This run uses the ASAP7 PDK with modified .lib files. The gates' delay, capacitance and power values were changed, so the results differ from those of the original ASAP7. The other PDK files (.lef, .gds, wire RC) are unchanged.

[src/rtl/not_32_unit.sv]
// 32-bit bitwise inverter: combinational ~A for the single-cycle ALU path, plus an
// independent one-entry valid/ready register stage carrying ~A to pipelined consumers.
module not_32_unit (
    input  logic        clock,
    input  logic        resetn,
    input  logic [31:0] A,
    output logic [31:0] Out,
    input  logic        in_valid,
    output logic        in_ready,
    output logic [31:0] Out_q,
    output logic        out_valid,
    input  logic        out_ready
);

    logic        accept;
    logic        drain;
    logic [31:0] out_d;
    logic        valid_d;

    // One inverter per bit; no shared logic between bit lanes.
    for (genvar i = 0; i < 32; i++) begin : g_inv
        assign Out[i] = ~A[i];
    end

    assign in_ready = ~out_valid | out_ready;
    assign accept   = in_valid & in_ready;
    assign drain    = out_valid & out_ready;

    always_comb begin
        out_d   = Out_q;
        valid_d = out_valid;
        if (accept) begin
            out_d   = ~A;
            valid_d = 1'b1;
        end else if (drain) begin
            valid_d = 1'b0;
        end
    end

    always_ff @(posedge clock or negedge resetn) begin
        if (!resetn) begin
            Out_q     <= 32'h0000_0000;
            out_valid <= 1'b0;
        end else begin
            Out_q     <= out_d;
            out_valid <= valid_d;
        end
    end

endmodule

[config.mk]
export PLATFORM = asap7
export DESIGN_NAME = not_32_unit
export DESIGN_NICKNAME = d
export VERILOG_FILES = /design/src/rtl/not_32_unit.sv
export SDC_FILE = /design/constraint.sdc
export NUM_CORES = 1
export LEC_CHECK = 0
export BUFFER_PORTS_ARGS = -buffer_cell BUFx4_ASAP7_75t_R
export CAP_MARGIN = 20
export CORE_UTILIZATION = 42
export CORNER = WC
export DETAILED_ROUTE_END_ITERATION = 12
export HOLD_SLACK_MARGIN = 15.0
export PLACE_DENSITY = 0.78
export SETUP_SLACK_MARGIN = 5.0
export SYNTH_ARGS = -nofsm -noshare
export SYNTH_HDL_FRONTEND = slang
export SYNTH_SLANG_ARGS = --single-unit
export WC_NLDM_LIB_FILES = /design/modified/asap7sc7p5t_AO_RVT_SS_nldm_211120.lib /design/modified/asap7sc7p5t_INVBUF_RVT_SS_nldm_220122.lib /design/modified/asap7sc7p5t_OA_RVT_SS_nldm_211120.lib /design/modified/asap7sc7p5t_SIMPLE_RVT_SS_nldm_211120.lib /design/modified/asap7sc7p5t_SEQ_RVT_SS_nldm_220123.lib
[constraint.sdc]
# times in ps, capacitances in fF
create_clock -name clock -period 240 [get_ports clock]
set_clock_uncertainty 20 [all_clocks]
set_input_delay 12 -clock clock [delete_from_list [all_inputs] [get_ports clock]]
set_output_delay 12 -clock clock [all_outputs]
set_load 5 [all_outputs]
[asap7_excerpts/config.mk]
# Excerpt of asap7/config.mk
# A value set with ?= is a default, which the design's own settings replace.
export DONT_USE_CELLS          = *x1p*_ASAP7* *xp*_ASAP7*
export DONT_USE_CELLS          += SDF* ICG*
export IO_PLACER_H             ?= M4
export IO_PLACER_V             ?= M5
export PLACE_DENSITY ?= 0.60
export MIN_ROUTING_LAYER       ?= M2
export MIN_CLK_ROUTING_LAYER   ?= M4
export MAX_ROUTING_LAYER       ?= M7
[asap7_excerpts/tech.lef]
# Excerpt of asap7/lef/asap7_tech_1x_201209.lef
LAYER M1
  TYPE ROUTING ;
  DIRECTION VERTICAL ;
  PITCH 0.036 ;
  WIDTH 0.018 ;
END M1
LAYER M2
  TYPE ROUTING ;
  DIRECTION HORIZONTAL ;
  WIDTH 0.018 ;
  PITCH 0.045 0.036 ;
END M2
LAYER M3
  TYPE ROUTING ;
  DIRECTION VERTICAL ;
  PITCH 0.036 ;
  WIDTH 0.018 ;
END M3
LAYER M4
  TYPE ROUTING ;
  DIRECTION HORIZONTAL ;
  PITCH 0.048 ;
  WIDTH 0.024 ;
END M4
LAYER M5
  TYPE ROUTING ;
  DIRECTION VERTICAL ;
  PITCH 0.048 ;
  WIDTH 0.024 ;
END M5
LAYER M6
  TYPE ROUTING ;
  DIRECTION HORIZONTAL ;
  PITCH 0.064 ;
  WIDTH 0.032 ;
END M6
LAYER M7
  TYPE ROUTING ;
  DIRECTION VERTICAL ;
  PITCH 0.064 ;
  WIDTH 0.032 ;
  TYPE ROUTING ;
  DIRECTION VERTICAL ;
END M7
# Excerpt of asap7/lef/asap7sc7p5t_28_R_1x_220121a.lef
SITE asap7sc7p5t
  CLASS CORE ;
  SIZE 0.054 BY 0.270 ;
END asap7sc7p5t
[asap7_excerpts/setRC.tcl]
# Excerpt of asap7/setRC.tcl
# Resistance in kohm and capacitance in fF, per um of wire. Final timing uses extracted values instead.
set_layer_rc -layer M2 -resistance 4.62311E-02 -capacitance 1.84542E-01
set_layer_rc -layer M3 -resistance 3.63251E-02 -capacitance 1.53955E-01
set_layer_rc -layer M4 -resistance 2.03083E-02 -capacitance 1.89434E-01
set_layer_rc -layer M5 -resistance 1.93005E-02 -capacitance 1.71593E-01
set_layer_rc -layer M6 -resistance 1.18619E-02 -capacitance 1.76146E-01
set_layer_rc -layer M7 -resistance 1.25311E-02 -capacitance 1.47030E-01
set_wire_rc -signal -resistance 3.23151E-02 -capacitance 1.73323E-01
set_wire_rc -clock -resistance 5.13971E-02 -capacitance 1.44549E-01
[asap7_excerpts/modified/cells.lib]
/* modified .lib (not the original values) */
/* An excerpt, not the whole library; the values are the modified ones that the flow read. It holds,
   for a selection of cell families, the type with the most instances after synthesis of the first
   run. It also covers part of the worst setup path after synthesis of the first run. Delay tables
   are given for some arcs of that path, cut to the rows and columns near its slews and loads. Where
   several tables fit an arc's edges, the slowest sets its delay; tables that set no delay on this
   path are left out. The other tables are samples, cut to their first index points. Units and
   nominal conditions, the same in each file, are given once. Everything else is left out. */
/* /design/modified/asap7sc7p5t_AO_RVT_SS_nldm_211120.lib (modified) */
library (asap7sc7p5t_AO_RVT_SS_nldm_211120) {
  delay_model : table_lookup;
  capacitive_load_unit (1,ff);
  leakage_power_unit : "1pW";
  time_unit : "1ps";
  voltage_unit : "1V";
  input_threshold_pct_fall : 50;
  input_threshold_pct_rise : 50;
  nom_voltage : 0.63;
  output_threshold_pct_fall : 50;
  output_threshold_pct_rise : 50;
  slew_lower_threshold_pct_fall : 10;
  slew_lower_threshold_pct_rise : 10;
  slew_upper_threshold_pct_fall : 90;
  slew_upper_threshold_pct_rise : 90;
  lu_table_template (delay_template_7x7_x1) {
    variable_1 : input_net_transition;
    variable_2 : total_output_net_capacitance;
  }
  power_lut_template (power_template_7x7_x1) {
    variable_1 : input_transition_time;
    variable_2 : total_output_net_capacitance;
  }
  cell (AOI21x1_ASAP7_75t_R) {
    area : 0.11664;
    leakage_power () {
      value : 1483.19;
    }
    pin (Y) {
      direction : output;
      function : "(!A1 * !B) + (!A2 * !B)";
      timing () {
        related_pin : "B";
        timing_sense : negative_unate;
        timing_type : combinational;
        when : "(A1 * !A2)";
        cell_rise (delay_template_7x7_x1) {
          index_1 ("5, 10, 20, 40");
          index_2 ("0.36, 0.72");
          values ( \
            "8.52796, 10.1478", \
            "9.40285, 11.0452", \
            "11.4345, 13.0511", \
            "14.345, 16.4786" \
          );
        }
      }
      internal_power () {
        related_pin : "B";
        when : "(!A1 * !A2)";
        rise_power (power_template_7x7_x1) {
          index_1 ("5, 10");
          index_2 ("0.36, 0.72");
          values ( \
            "0.106346, 0.107648", \
            "0.104513, 0.105203" \
          );
        }
      }
    }
    pin (A1) {
      direction : input;
      capacitance : 0.916211;
      rise_capacitance : 0.908521;
      fall_capacitance : 0.916211;
    }
    pin (A2) {
      direction : input;
      capacitance : 0.787963;
      rise_capacitance : 0.787963;
      fall_capacitance : 0.785962;
    }
    pin (B) {
      direction : input;
      capacitance : 0.949051;
      rise_capacitance : 0.949051;
      fall_capacitance : 0.947174;
    }
  }
}
/* /design/modified/asap7sc7p5t_INVBUF_RVT_SS_nldm_220122.lib (modified) */
library (asap7sc7p5t_INVBUF_RVT_SS_nldm_211120) {
  lu_table_template (delay_template_7x7_x1) {
    variable_1 : input_net_transition;
    variable_2 : total_output_net_capacitance;
  }
  cell (BUFx3_ASAP7_75t_R) {
    area : 0.08748;
    leakage_power () {
      value : 4271.56;
    }
    pin (Y) {
      direction : output;
      function : "A";
      timing () {
        related_pin : "A";
        timing_sense : positive_unate;
        timing_type : combinational;
        cell_fall (delay_template_7x7_x1) {
          index_1 ("20, 40, 80");
          index_2 ("1.44, 2.88, 5.76");
          values ( \
            "25.2726, 28.1201, 32.8695", \
            "31.1129, 33.9388, 38.7061", \
            "40.0125, 43.1093, 48.0854" \
          );
        }
      }
    }
    pin (A) {
      direction : input;
      capacitance : 0.570076;
      rise_capacitance : 0.570026;
      fall_capacitance : 0.570076;
    }
  }
  cell (INVx1_ASAP7_75t_R) {
    area : 0.04374;
    leakage_power () {
      value : 721.301;
    }
    pin (Y) {
      direction : output;
      function : "!A";
      timing () {
        related_pin : "A";
        timing_sense : negative_unate;
        timing_type : combinational;
        cell_rise (delay_template_7x7_x1) {
          index_1 ("5, 10");
          index_2 ("0.72, 1.44");
          values ( \
            "7.35266, 10.8212", \
            "8.66207, 12.1546" \
          );
        }
      }
    }
    pin (A) {
      direction : input;
      capacitance : 0.61928;
      rise_capacitance : 0.61928;
      fall_capacitance : 0.61858;
    }
  }
}
/* /design/modified/asap7sc7p5t_OA_RVT_SS_nldm_211120.lib (modified) */
library (asap7sc7p5t_OA_RVT_SS_nldm_211120) {
  lu_table_template (delay_template_7x7_x1) {
    variable_1 : input_net_transition;
    variable_2 : total_output_net_capacitance;
  }
  power_lut_template (power_template_7x7_x1) {
    variable_1 : input_transition_time;
    variable_2 : total_output_net_capacitance;
  }
  cell (OA211x2_ASAP7_75t_R) {
    area : 0.11664;
    leakage_power () {
      value : 2312.06;
    }
    pin (Y) {
      direction : output;
      function : "(A1 * B * C) + (A2 * B * C)";
      timing () {
        related_pin : "A1";
        timing_sense : positive_unate;
        timing_type : combinational;
        cell_fall (delay_template_7x7_x1) {
          index_1 ("10, 20, 40");
          index_2 ("1.44, 2.88");
          values ( \
            "33.9761, 38.1271", \
            "35.5137, 39.6601", \
            "38.6825, 42.8322" \
          );
        }
      }
      internal_power () {
        related_pin : "C";
        when : "(!A1 * A2 * B)";
        rise_power (power_template_7x7_x1) {
          index_1 ("5, 10");
          index_2 ("1.44, 2.88");
          values ( \
            "0.118247, 0.121346", \
            "0.117691, 0.120799" \
          );
        }
      }
    }
    pin (A1) {
      direction : input;
      capacitance : 0.434417;
      rise_capacitance : 0.432052;
      fall_capacitance : 0.434417;
    }
    pin (A2) {
      direction : input;
      capacitance : 0.462147;
      rise_capacitance : 0.462147;
      fall_capacitance : 0.461715;
    }
    pin (B) {
      direction : input;
      capacitance : 0.350344;
      rise_capacitance : 0.350344;
      fall_capacitance : 0.345538;
    }
    pin (C) {
      direction : input;
      capacitance : 0.36015;
      rise_capacitance : 0.36015;
      fall_capacitance : 0.353538;
    }
  }
}
/* /design/modified/asap7sc7p5t_SIMPLE_RVT_SS_nldm_211120.lib (modified) */
library (asap7sc7p5t_SIMPLE_RVT_SS_nldm_211120) {
  lu_table_template (delay_template_7x7_x1) {
    variable_1 : input_net_transition;
    variable_2 : total_output_net_capacitance;
  }
  cell (NAND2x1_ASAP7_75t_R) {
    area : 0.08748;
    leakage_power () {
      value : 1315.67;
    }
    pin (Y) {
      direction : output;
      function : "(!A) + (!B)";
      timing () {
        related_pin : "A";
        timing_sense : negative_unate;
        timing_type : combinational;
        cell_rise (delay_template_7x7_x1) {
          index_1 ("5, 10, 20");
          index_2 ("0.72, 1.44");
          values ( \
            "8.60483, 11.3333", \
            "9.55001, 12.3019", \
            "11.5837, 14.3189" \
          );
        }
      }
    }
    pin (A) {
      direction : input;
      capacitance : 0.832409;
      rise_capacitance : 0.832409;
      fall_capacitance : 0.803178;
    }
    pin (B) {
      direction : input;
      capacitance : 0.832;
      rise_capacitance : 0.831917;
      fall_capacitance : 0.832;
    }
  }
  cell (OR2x4_ASAP7_75t_R) {
    area : 0.11664;
    leakage_power () {
      value : 4037.19;
    }
    pin (Y) {
      direction : output;
      function : "(A) + (B)";
      timing () {
        related_pin : "A";
        timing_sense : positive_unate;
        timing_type : combinational;
        cell_rise (delay_template_7x7_x1) {
          index_1 ("5, 10, 20");
          index_2 ("2.88, 5.76, 11.52");
          values ( \
            "29.9847, 35.1299, 43.9692", \
            "31.5479, 36.6647, 45.5061", \
            "34.5699, 39.7099, 48.5446" \
          );
        }
      }
    }
    pin (A) {
      direction : input;
      capacitance : 0.574571;
      rise_capacitance : 0.565043;
      fall_capacitance : 0.574571;
    }
    pin (B) {
      direction : input;
      capacitance : 0.593321;
      rise_capacitance : 0.593321;
      fall_capacitance : 0.592488;
    }
  }
  cell (TIEHIx1_ASAP7_75t_R) {
    area : 0.04374;
    leakage_power () {
      value : 1.36551;
    }
    pin (H) {
      direction : output;
      function : "1";
    }
  }
}
/* /design/modified/asap7sc7p5t_SEQ_RVT_SS_nldm_220123.lib (modified) */
library (asap7sc7p5t_SEQ_RVT_SS_nldm_220123) {
  lu_table_template (delay_template_7x7) {
    variable_1 : input_net_transition;
    variable_2 : total_output_net_capacitance;
  }
  power_lut_template (passive_power_template_7x1) {
    variable_1 : input_transition_time;
  }
  cell (DFFASRHQNx1_ASAP7_75t_R) {
    area : 0.37908;
    leakage_power () {
      value : 4484.92;
    }
    pin (QN) {
      direction : output;
      function : "IQN";
      timing () {
        related_pin : "CLK";
        timing_sense : non_unate;
        timing_type : rising_edge;
        cell_fall (delay_template_7x7) {
          index_1 ("5, 10");
          index_2 ("2.88, 5.76");
          values ( \
            "97.6604, 116.977", \
            "99.405, 118.709" \
          );
        }
      }
    }
    pin (CLK) {
      direction : input;
      capacitance : 0.433982;
      rise_capacitance : 0.433982;
      fall_capacitance : 0.433396;
      internal_power () {
        when : "(!D * !RESETN * !SETN * !QN)";
        rise_power (passive_power_template_7x1) {
          index_1 ("5, 10, 20");
          values ( \
            "0.11887, 0.11799, 0.116595" \
          );
        }
      }
    }
    pin (D) {
      direction : input;
      capacitance : 0.527811;
      rise_capacitance : 0.527811;
      fall_capacitance : 0.521693;
    }
    pin (RESETN) {
      direction : input;
      capacitance : 0.704025;
      rise_capacitance : 0.704025;
      fall_capacitance : 0.701066;
    }
    pin (SETN) {
      direction : input;
      capacitance : 1.02641;
      rise_capacitance : 1.02641;
      fall_capacitance : 1.0259;
    }
    ff (IQN,IQNN) {
      clear : "!SETN";
      clocked_on : "CLK";
      next_state : "!D";
      preset : "!RESETN";
    }
  }
}
Results with the modified .lib:
# Cells and area after synthesis of the first run, for the excerpt's cell types
# cell count area_um2
set synth_cells_by_type {}
lappend synth_cells_by_type {INVx1 66 2.887}
lappend synth_cells_by_type {DFFASRHQNx1 33 12.510}
lappend synth_cells_by_type {AOI21x1 32 3.732}
lappend synth_cells_by_type {OA211x2 32 3.732}
lappend synth_cells_by_type {BUFx3 9 0.787}
lappend synth_cells_by_type {OR2x4 1 0.117}
lappend synth_cells_by_type {NAND2x1 1 0.087}
lappend synth_cells_by_type {TIEHIx1 1 0.044}
lappend synth_cells_by_type {{other types (2)} 4 0.554}
lappend synth_cells_by_type {{all cells} 179 24.451}

# Worst setup path after synthesis of the first run, arc by arc
# Ideal clock, no wire load.
dict set report synth_launch {
  path_type {register to register}
  launch_clk_at_ps 0.0
}
# cell pins edges in_slew_ps output_load_fF cell_delay_ps t_out_ps
set synth_arcs {}
lappend synth_arcs {DFFASRHQNx1 {CLK -> QN} {rise -> fall} 0.0 4.57 107.2 107.2}
lappend synth_arcs {BUFx3 {A -> Y} {fall -> fall} 71.3 4.53 43.9 151.2}
lappend synth_arcs {OA211x2 {A1 -> Y} {fall -> fall} 20.7 0.95 34.2 185.4}
lappend synth_arcs {AOI21x1 {B -> Y} {fall -> rise} 15.0 0.53 11.2 196.5}
dict set report synth_path_end {
  arrival_ps 196.5
  t_required_ps 187.4
  path_slack_ps -9.2
}

Results with the modified .lib:
==> qor.csv, run 1 <==
stage,metric,value,unit
outcome,outcome,did not finish,
outcome,lastStage,global routing (5_1_grt),
outcome,stop_error,[ERROR DPL-0033] detailed placement checks failed during check placement.,
clock_network,clkSinkCount,33,
clock_network,cts_made_buffers,5,
floorplan,rows,27,
clock_network,cts_max_path_buffers,2,
synthesis,syn_area,24.5,sq um
floorplan,die_h,9.63,microns
synthesis,synth_cell_types,10,
placement,port_buffers,101,
placement,place_hpwl,440,microns
global_route,grt_start_max_net_pins,34,
synthesis,syn_inst,179,
floorplan,initial_core_util,0.444,
timing,worst-ep-kind,output port,
synthesis,yosysSeqAreaShare,0.512,
placement,place.gp.congestion,0.538,
synthesis,yosys_warnings,1,
timing,grt_worst_setup_endpoint,out_valid,
floorplan,io_pins,102,
synthesis,ys_ff_latch,33,
synthesis,avgSynthCellArea,0.137,sq um
placement,dp_cells,358,
clock_network,cts-root-buf,BUFx2,
clock_network,htreeDepth,2,
floorplan,die_x,9.63,microns
metrics by stage:
| step | cell area [sq um] | utilization | hold slack (ps) | setup slack (ps) |
|---|---|---|---|---|
| CTS | 49.0 | 0.889 | -10.9 | -28.9 |
| detailed placement | 37.0 | 0.671 | 16.0 | -7.91 |
| floorplan | 25.9 | - | -34.6 | -9.19 |
| global placement | 37.0 | 0.671 | 15.8 | -4.03 |
synthesized netlist by cell type (all sizes together):
cell type  number  area, sq um
INV            66         2.89
TIEHI           1       0.0437
AOI21          32         3.73
OA211          32         3.73
OAI21           1        0.117
NAND2           1       0.0875
OR2             1        0.117
DFFASRHQN      33         12.5
BUF            12         1.22
what timing repair did:
item	CTS
endpoints found under the hold margin	66
setup buffers	33
pin swaps	4
endpoints found under the setup margin	66
gates cloned	1
gates resized for setup	47
hold buffers	102
cell families after synthesis:
logic type             synth area share
buffers and inverters             0.168
AND/OR/NAND/NOR                 0.00835
AO/OA/AOI/OAI                     0.310
flip-flops                        0.512
other                           0.00179
==> run 2, diff against run 1 <==
- CORE_UTILIZATION: 42 -> 30
- HOLD_SLACK_MARGIN: 15.0 -> not set
- PLACE_DENSITY: 0.78 -> not set
- PLACE_DENSITY_LB_ADDON: not set -> 0.15
- SETUP_SLACK_MARGIN: 5.0 -> not set
- clock period: 240 -> 310 ps (I/O delays scaled with it)
Results with the modified .lib:
==> qor.csv, run 2 <==
stage,metric,value,unit
outcome,outcome,completed,
timing,min_period,302,ps
global_route,grt_pass1_vias,2565,
pwr,p_total,0.221,mW
worst_setup_path,endpoint,Out_q[8],
synthesis,yosysSeqAreaShare,0.512,
worst_setup_path,crit_fanout,22,
cells_and_area,drive_gt1_frac,0.599,
timing,worst_pin_slew,192,ps
cells_and_area,fin_nets,450,
worst_setup_path,cpPeakStageDelay,119,ps
timing,period_share,0.973,
detailed_routing,drtPass1Iterations,4,
worst_setup_path,reg2regPathDepth,4,
worst_setup_path,worstReg2RegStart,out_valid,
floorplan,rows,33,
synthesis,ys_ff_latch,33,
floorplan,die_h,11.0,microns
worst_setup_path,crit_cells,4,
timing,setup_violations,0,
synthesis,yosys.area.top_type,DFFASRHQNx1,
detailed_routing,wl_m4,64,microns
worst_setup_path,crit_type,reg -> reg,
floorplan,core_area,79.9,sq um
placement,place.gp.congestion,0.529,
worst_setup_path,path_buf_inv,2,
synthesis,synthTopCellsByCount,"66 x INVx1, 33 x DFFASRHQNx1, 32 x AOI21x1, 32 x OA211x2, 9 x BUFx3",
timing,final_hold_viol_count,0,
detailed_routing,wl_per_cell,1.40,microns
pwr,p_leak,658,nW
cells_and_area,antennaDiodeCount,0,
synthesis,synth.most_common_cell,INVx1,
worst_setup_path,timing.critical_path.to_type,flop,
cells_and_area,top_regs,"Out_q: 32 flops, out_valid: 1 flops",
detailed_routing,routed-wl-m3,340,microns
synthesis,ys_async_sr_fraction,1.00,
synthesis,synth_ff_type,DFFASRHQNx1,
synthesis,synth_top_cell_area_share,0.512,
floorplan,die_area,122,sq um
cells_and_area,largest_register_ffs,32,
cells_and_area,final_cells,480,
detailed_routing,drt-total-wl,672,microns
floorplan,die_x,11.0,microns
placement,dp_cells,370,
synthesis,syn_inst,179,
clock_network,cts_made_buffers,5,
synthesis,avgSynthCellArea,0.137,sq um
cells_and_area,regMostFlops,Out_q,
worst_setup_path,r2r_slack,8,ps
worst_setup_path,start_kind,flop,
worst_setup_path,slowest_stage,DFFASRHQNx1,
cells_and_area,final_cell_mix,"106 x BUFx2, 99 x BUFx4, 66 x INVx1, 33 x DFFASRHQNx1, 33 x TIEHIx1",
worst_setup_path,startpoint,out_valid,
detailed_routing,drt_iter0_drc,70,
pwr,power.density,4860,mW/mm^2
worst_setup_path,cp_cell_sequence,BUFx3 -> OA211x2 -> BUFx2 -> AOI21x1,
placement,port_buffers,101,
cells_and_area,area_growth,86.1,%
worst_hold_path,min_path_type,in -> async,
cells_and_area,fill_cells,471,
clock_network,cts_tree,done,
clock_network,cts_max_path_buffers,2,
timing,slew_viol_final,0,
floorplan,io_pins,102,
synthesis,syn_area,24.5,sq um
clock_network,clkSinkCount,33,
global_route,grt.overflow.total,0,
timing,rsz0062_at_grt,false,
worst_setup_path,required,325,ps
placement,place_hpwl,443,microns
detailed_routing,remaining_drc_errors,0,
worst_setup_path,critical_path.top_delay_family,flip-flops,
floorplan,initial_core_util,0.306,
detailed_routing,vias_per_cell,5.19,
synthesis,synth_cell_types,10,
global_route,grt_start_max_net_pins,35,
clock_network,clkTransAtPathRegs,45,ps
clock_network,clk_latency,64,ps
global_route,grt_pass1_wl,1.12,mm
cells_and_area,utilization,0.570,
worst_setup_path,cp_data_arrival_time,316,ps
clock_network,cts-root-buf,BUFx2,
timing,fin_tns_setup,0,ps
detailed_routing,vias,2493,
worst_setup_path,reg2reg_to,Out_q[8],
detailed_routing,drtAntennaViolNets,0,
synthesis,yosys_warnings,1,
global_route,grt.total_usage,0.0705,
pwr,ir_worst_vdd,1.31,mV
clock_network,htreeDepth,2,
detailed_routing,m2Wirelength,225,microns
timing,max_freq,3320,MHz
timing,maxSlewHeadroom,0.400,
synthesis,yosys-top-cells-area,"DFFASRHQNx1 51%, AOI21x1 15%, OA211x2 15%, INVx1 12%, BUFx3 3.2%",
cells_and_area,final_common_cell,BUFx2,
flow_run,maxCapViolCount,0,
-- run 2: cell counts after synthesis --
Identical to the previous run, type by type.
-- run 2: through the flow --
step                instance area (sq um)  worst slack (ps)  hold WS (ps)
global route                         45.5              2.58          4.28
detailed placement                   37.3              55.3          20.9
floorplan                            25.9              60.8         -31.1
finish                               45.5              8.49         0.748
global placement                     37.3              58.8          20.9
CTS                                  45.2              5.40          3.37
-- run 2: worst min-delay path by stage --
stage                           end  slack (ps)  depth (start not counted)
after floorplan            Out_q[0]         -31                          0
after global placement    Out_q[24]          21                          1
after detailed placement  Out_q[24]          21                          1
after CTS                 Out_q[24]           3                          3
after global routing      Out_q[24]           4                          3
final                     Out_q[24]         0.7                          3
-- run 2: power breakdown --
group / internal (mW) / switching (mW) / total (mW)
logic: 0.0430 / 0.0667 / 0.110
registers: 0.0575 / 0.00984 / 0.0675
clock network: 0.0102 / 0.0332 / 0.0434
-- run 2: final cells by class --
class	instances	area (sq um)	area share
Timing Repair Buffer	208	18.4	0.404
Tap cell	66	1.92	0.0423
Clock inverter	2	0.131	0.00288
Sequential cell	33	12.5	0.275
Tie cell	33	1.44	0.0317
Multi-Input combinational cell	67	7.84	0.172
Inverter	66	2.89	0.0634
Clock buffer	5	0.365	0.00801
-- run 2: cell families (layout without fill, tap and decap cells) --
kind of cell	Yosys count	after routing	share of synthesized area
and+or+nand+nor	2	2	0.00835
buffers and inverters	78	281	0.168
DFF	33	33	0.512
AOI/OAI and AO/OA	65	65	0.310
other	1	33	0.00179
-- run 2: tightest hold or removal path: stages --
cell	delay (ps)
BUFx2	16
BUFx4	25
BUFx2	85
-- run 2: repair_timing --
item,in CTS,in global routing
setup buffers,0,2
gates resized for setup,0,4
hold endpoints to repair,66,0
endpoints found under the setup margin,0,2
hold buffers,101,0
-- run 2: layer usage --
layer,GRT usage,part of all wire,vias up
M7,0,0,-
M6,0,0,0
M5,0.0263,0.061,0
M4,0.0352,0.095,63
M3,0.150,0.51,152
M2,0.133,0.33,1288
M1,-,-,990
Power figures use the tool's default switching activity.
==> run 3, diff against run 2 <==
- CELL_PAD_IN_SITES_DETAIL_PLACEMENT: not set -> 0
- CELL_PAD_IN_SITES_GLOBAL_PLACEMENT: not set -> 1
Results with the modified .lib:
==> qor.csv, run 3 (synthesis gave the netlist of run 2 again) <==
stage,metric,value,unit
outcome,outcome,completed,
floorplan,die_h,11.0,microns
floorplan,die_x,11.0,microns
floorplan,io_pins,102,
worst_setup_path,cp_data_arrival_time,261,ps
worst_setup_path,slowest_stage,DFFASRHQNx1,
cells_and_area,utilization,0.568,
cells_and_area,final_common_cell,BUFx2,
detailed_routing,remaining_drc_errors,0,
cells_and_area,area_growth,85.7,%
detailed_routing,drtAntennaViolNets,0,
cells_and_area,final_cell_mix,"105 x BUFx2, 100 x BUFx4, 66 x INVx1, 33 x DFFASRHQNx1, 33 x TIEHIx1",
cells_and_area,final_cell_area,45.4,sq um
worst_setup_path,critPathMostFrequentCell,BUFx3,
detailed_routing,vias_per_cell,5.08,
clock_network,clk_latency,60,ps
timing,slew_viol_final,0,
floorplan,initial_core_util,0.306,
worst_setup_path,timing.critical_path.to_type,output port,
worst_setup_path,crit_type,reg -> out,
worst_setup_path,cpPeakStageDelay,94,ps
detailed_routing,vias,2439,
placement,placed_area,37.3,sq um
cells_and_area,largest_register_ffs,32,
worst_setup_path,startpoint,out_valid,
worst_setup_path,reg2reg_to,Out_q[21],
pwr,ir_worst_vdd,1.35,mV
global_route,grt.overflow.total,0,
floorplan,die_area,122,sq um
global_route,grt_start_max_net_pins,35,
worst_setup_path,crit_fanout,8,
cells_and_area,drive_gt1_frac,0.599,
clock_network,cts_made_buffers,5,
placement,place_hpwl,450,microns
cells_and_area,regMostFlops,Out_q,
worst_setup_path,critical_path.top_delay_family,buffers and inverters,
global_route,grt_pass1_vias,2510,
worst_setup_path,required,275,ps
worst_setup_path,crit_cells,4,
worst_hold_path,min_path_type,in -> reg,
clock_network,htreeDepth,2,
cells_and_area,final_cells,480,
detailed_routing,drt-total-wl,650,microns
clock_network,cts-root-buf,BUFx2,
placement,dp_cells,370,
placement,port_buffers,101,
cells_and_area,fin_nets,449,
worst_setup_path,path_buf_inv,4,
floorplan,rows,33,
worst_setup_path,endpoint,out_valid,
clock_network,clkSinkCount,33,
timing,fin_tns_setup,0,ps
timing,max_freq,3380,MHz
detailed_routing,drt_iter0_drc,58,
timing,period_share,0.955,
worst_setup_path,reg2regPathDepth,5,
cells_and_area,antennaDiodeCount,0,
cells_and_area,fill_cells,461,
timing,rsz0062_at_grt,false,
pwr,power.density,4950,mW/mm^2
timing,final_hold_viol_count,0,
global_route,grt_pass1_wl,1.10,mm
clock_network,cts_tree,done,
cells_and_area,top_regs,"Out_q: 32 flops, out_valid: 1 flops",
worst_setup_path,start_kind,flop,
worst_setup_path,r2r_slack,27,ps
timing,worst_pin_slew,186,ps
detailed_routing,drtPass1Iterations,3,
flow_run,maxCapViolCount,0,
timing,setup_violations,0,
worst_setup_path,worstReg2RegStart,out_valid,
clock_network,clkTransAtPathRegs,37,ps
detailed_routing,wl_per_cell,1.35,microns
placement,place.gp.congestion,0.535,
timing,min_period,296,ps
timing,maxSlewHeadroom,0.419,
floorplan,core_area,79.9,sq um
pwr,p_leak,655,nW
worst_setup_path,cp_cell_sequence,BUFx3 -> BUFx3 -> INVx1 -> BUFx4,
clock_network,cts_max_path_buffers,2,
global_route,grt.total_usage,0.0696,
==> run 3: cell type report <==
| cell class | instances | area [sq um] | share of cell area |
|---|---|---|---|
| tie cells | 33 | 1.44 | 0.0318 |
| clock inverters | 1 | 0.0583 | 0.00128 |
| inverters | 66 | 2.89 | 0.0636 |
| flip-flops and latches | 33 | 12.5 | 0.276 |
| clock buffers | 7 | 0.598 | 0.0132 |
| well taps | 66 | 1.92 | 0.0424 |
| multi-input cells | 67 | 7.79 | 0.171 |
| repair buffers | 207 | 18.2 | 0.401 |
==> run 3: stage by stage <==
| step | total power, mW | setup WS (ps) | hold slack [ps] |
|---|---|---|---|
| 6_report | 0.225 | 14.0 | 0.940 |
| 5_1_grt | 0.236 | 0.00791 | 1.36 |
| 4_1_cts | 0.226 | 6.72 | 0.535 |
| 3_5_place_dp | 0.167 | 44.5 | 20.5 |
| 3_3_place_gp | 0.166 | 47.9 | 20.4 |
| 2_1_floorplan | 0.129 | 60.8 | -31.1 |
==> run 3: power breakdown <==
group	switching, mW	internal, mW
Clock	0.0328	0.0153
Combinational	0.0665	0.0425
Sequential	0.00962	0.0575
Total	0.109	0.115
==> run 3: what timing repair did <==
item	in CTS	in global routing
hold endpoints to repair	66	0
hold buffers	100	0
resized for setup	1	0
setup buffers	1	1
endpoints found under the setup margin	1	1
==> run 3: how the worst min path moves through the flow <==
stage | from | to | slack [ps] | depth (start not counted)
6_report | out_ready | out_valid | 0.9 | 3
5_1_grt | out_ready | out_valid | 1 | 3
4_1_cts | out_ready | out_valid | 0.5 | 3
3_5_place_dp | resetn | Out_q[31] | 20 | 1
3_3_place_gp | resetn | Out_q[31] | 20 | 1
2_1_floorplan | resetn | Out_q[0] | -31 | 0
==> run 3: per-layer routing <==
metal	track usage	up-vias	wire, microns
M1	-	989	-
M2	0.136	1247	231
M3	0.140	143	308
M4	0.0348	60	67
M5	0.0311	0	43
M6	0	0	0
M7	0	-	0
==> run 3: worst reg2reg max path: cells and delay by family, from the launching register on <==
kind,cells,stage delay (ps)
DFF,1,89
buffers and inverters,3,112
AOI/OAI and AO/OA,2,38
==> run 4, diff against run 3 <==
- PLACE_DENSITY_LB_ADDON: 0.15 -> 0.1
Results with the modified .lib:
==> qor.csv, run 4 (synthesis gave the netlist of run 2 again) <==
stage,metric,value,unit
pwr,p_comb_frac,0.487,
clock_network,cts_max_path_buffers,2,
placement,dp_cells,371,
detailed_routing,vias,2481,
global_route,grt_pass1_wl,1.10,mm
floorplan,die_h,11.0,microns
cells_and_area,largest_register_ffs,32,
clock_network,cts_tree,done,
clock_network,cts-root-buf,BUFx2,
worst_hold_path,min_path_type,in -> async,
worst_setup_path,crit_type,reg -> reg,
floorplan,rows,33,
pwr,p_seq_frac,0.298,
detailed_routing,drt-total-wl,673,microns
pwr,p_sw,0.111,mW
floorplan,initial_core_util,0.306,
placement,dp_slack,41.4,ps
placement,place_hpwl,456,microns
placement,port_buffers,101,
pwr,ir_worst_vdd,1.61,mV
global_route,grt.overflow.total,0,
detailed_routing,wl_per_cell,1.40,microns
detailed_routing,wl_m4,74,microns
cells_and_area,antennaDiodeCount,0,
timing,setup_ws,22.7,ps
pwr,p_total,0.225,mW
cells_and_area,final_common_cell,BUFx2,
detailed_routing,routed-wl-m3,314,microns
cells_and_area,fin_nets,450,
clock_network,clkSinkCount,33,
detailed_routing,drtAntennaViolNets,0,
global_route,grt.total_usage,0.0694,
worst_setup_path,required,327,ps
cells_and_area,top_regs,"Out_q: 32 flops, out_valid: 1 flops",
pwr,power.density,4970,mW/mm^2
clock_network,clk_latency,63,ps
pwr,internal-power,0.114,mW
cells_and_area,area_growth,85.6,%
outcome,outcome,completed,
worst_setup_path,timing.critical_path.to_type,flop,
floorplan,core_area,79.9,sq um
worst_setup_path,cp_data_arrival_time,304,ps
timing,slew_viol_final,0,
timing,period_share,0.927,
timing,maxSlewHeadroom,0.384,
clock_network,htreeDepth,2,
detailed_routing,vias_per_cell,5.16,
cells_and_area,final_cells,481,
detailed_routing,drt_iter0_drc,39,
placement,place.gp.congestion,0.532,
cells_and_area,drive_gt1_frac,0.600,
timing,setup_violations,0,
pwr,switching_share,0.490,
timing,worst_pin_slew,197,ps
global_route,grt_start_max_net_pins,35,
worst_setup_path,start_kind,flop,
pwr,p_leak,652,nW
flow_run,maxCapViolCount,0,
detailed_routing,remaining_drc_errors,0,
cells_and_area,final_cell_mix,"107 x BUFx2, 101 x BUFx4, 66 x INVx1, 33 x DFFASRHQNx1, 33 x TIEHIx1",
detailed_routing,drtPass1Iterations,2,
detailed_routing,m2Wirelength,244,microns
clock_network,cts_made_buffers,5,
global_route,grt_pass1_vias,2481,
timing,fin_tns_setup,0,ps
floorplan,die_x,11.0,microns
timing,rsz0062_at_grt,false,
clock_network,ctsResizeCount,0,
cells_and_area,regMostFlops,Out_q,
clock_network,clkTransAtPathRegs,42,ps
timing,max_freq,3480,MHz
timing,min_period,287,ps
pwr,clkPwrFrac,0.215,
timing,final_hold_viol_count,0,
floorplan,die_area,122,sq um
floorplan,io_pins,102,
worst_setup_path,crit_fanout,13,
[run 4: cell types whose count changed in the layout (fill, tap and decap cells not counted)]
| cell | delta |
|---|---|
| BUFx4f | -2 |
| INVx3 | +1 |
| BUFx4 | +1 |
| BUFx2 | +2 |
| INVx2 | -1 |
| BUFx6f | -1 |
| BUFx3 | +1 |
[run 4: layer usage]
metal | up-vias | part of all wire | track usage
M7 | - | 0 | 0
M6 | 0 | 0 | 0
M5 | 0 | 0.058 | 0.0266
M4 | 57 | 0.11 | 0.0388
M3 | 140 | 0.47 | 0.137
M2 | 1293 | 0.36 | 0.139
M1 | 991 | - | -
[run 4: repair_timing]
item | CTS | global route
hold buffers | 101 | 0
setup buffers | 1 | 0
setup endpoints to repair | 1 | 0
hold endpoints to repair | 66 | 0
[run 4: final cells by class]
type                    instances  area, sq um
clock buffers                   7        0.554
clock inverters                 1       0.0729
fillers                       481         34.5
inverters                      66         2.89
multi-input cells              67         7.79
flip-flops and latches         33         12.5
well taps                      66         1.92
tie cells                      33         1.44
repair buffers                208         18.2
[run 4: per-stage QoR]
| stage | hold WS [ps] | utilization | cell area, sq um |
|---|---|---|---|
| 2_1_floorplan | -31.1 | - | 25.9 |
| 3_3_place_gp | 20.4 | 0.467 | 37.3 |
| 3_5_place_dp | 20.6 | 0.467 | 37.3 |
| 4_1_cts | 4.22 | 0.568 | 45.4 |
| 5_1_grt | 3.44 | 0.568 | 45.4 |
| 6_report | 1.41 | 0.568 | 45.4 |
[run 4: worst paths after layout]
| check | startpoint | end | slack, ps | depth (start not counted) |
|---|---|---|---|---|
| min reg2reg | Out_q[16] | Out_q[16] | 49 | 1 |
| min in group clock | out_ready | Out_q[25] | 6 | 4 |
| max in group asynchronous | resetn | Out_q[8] | 217 | 3 |
| max reg2reg | out_valid | Out_q[5] | 23 | 5 |
| max | out_valid | Out_q[5] | 23 | 5 |
| min | resetn | Out_q[27] | 1 | 3 |
[run 4: critical path, cell delays in order (launching register included)]
cell and delay [ps]:
DFFASRHQNx1 96, BUFx3 37, BUFx3 36, OA211x2 35, BUFx2 25, AOI21x1 11
[run 4: power groups by stage]
stage	Sequential, mW	Combinational [mW]	Clock (mW)
global route	0.0683	0.116	0.0531
floorplan	0.0675	0.0618	0
CTS	0.0673	0.111	0.0496
global placement	0.0690	0.0977	0
finish	0.0672	0.110	0.0485
detailed placement	0.0689	0.0978	0
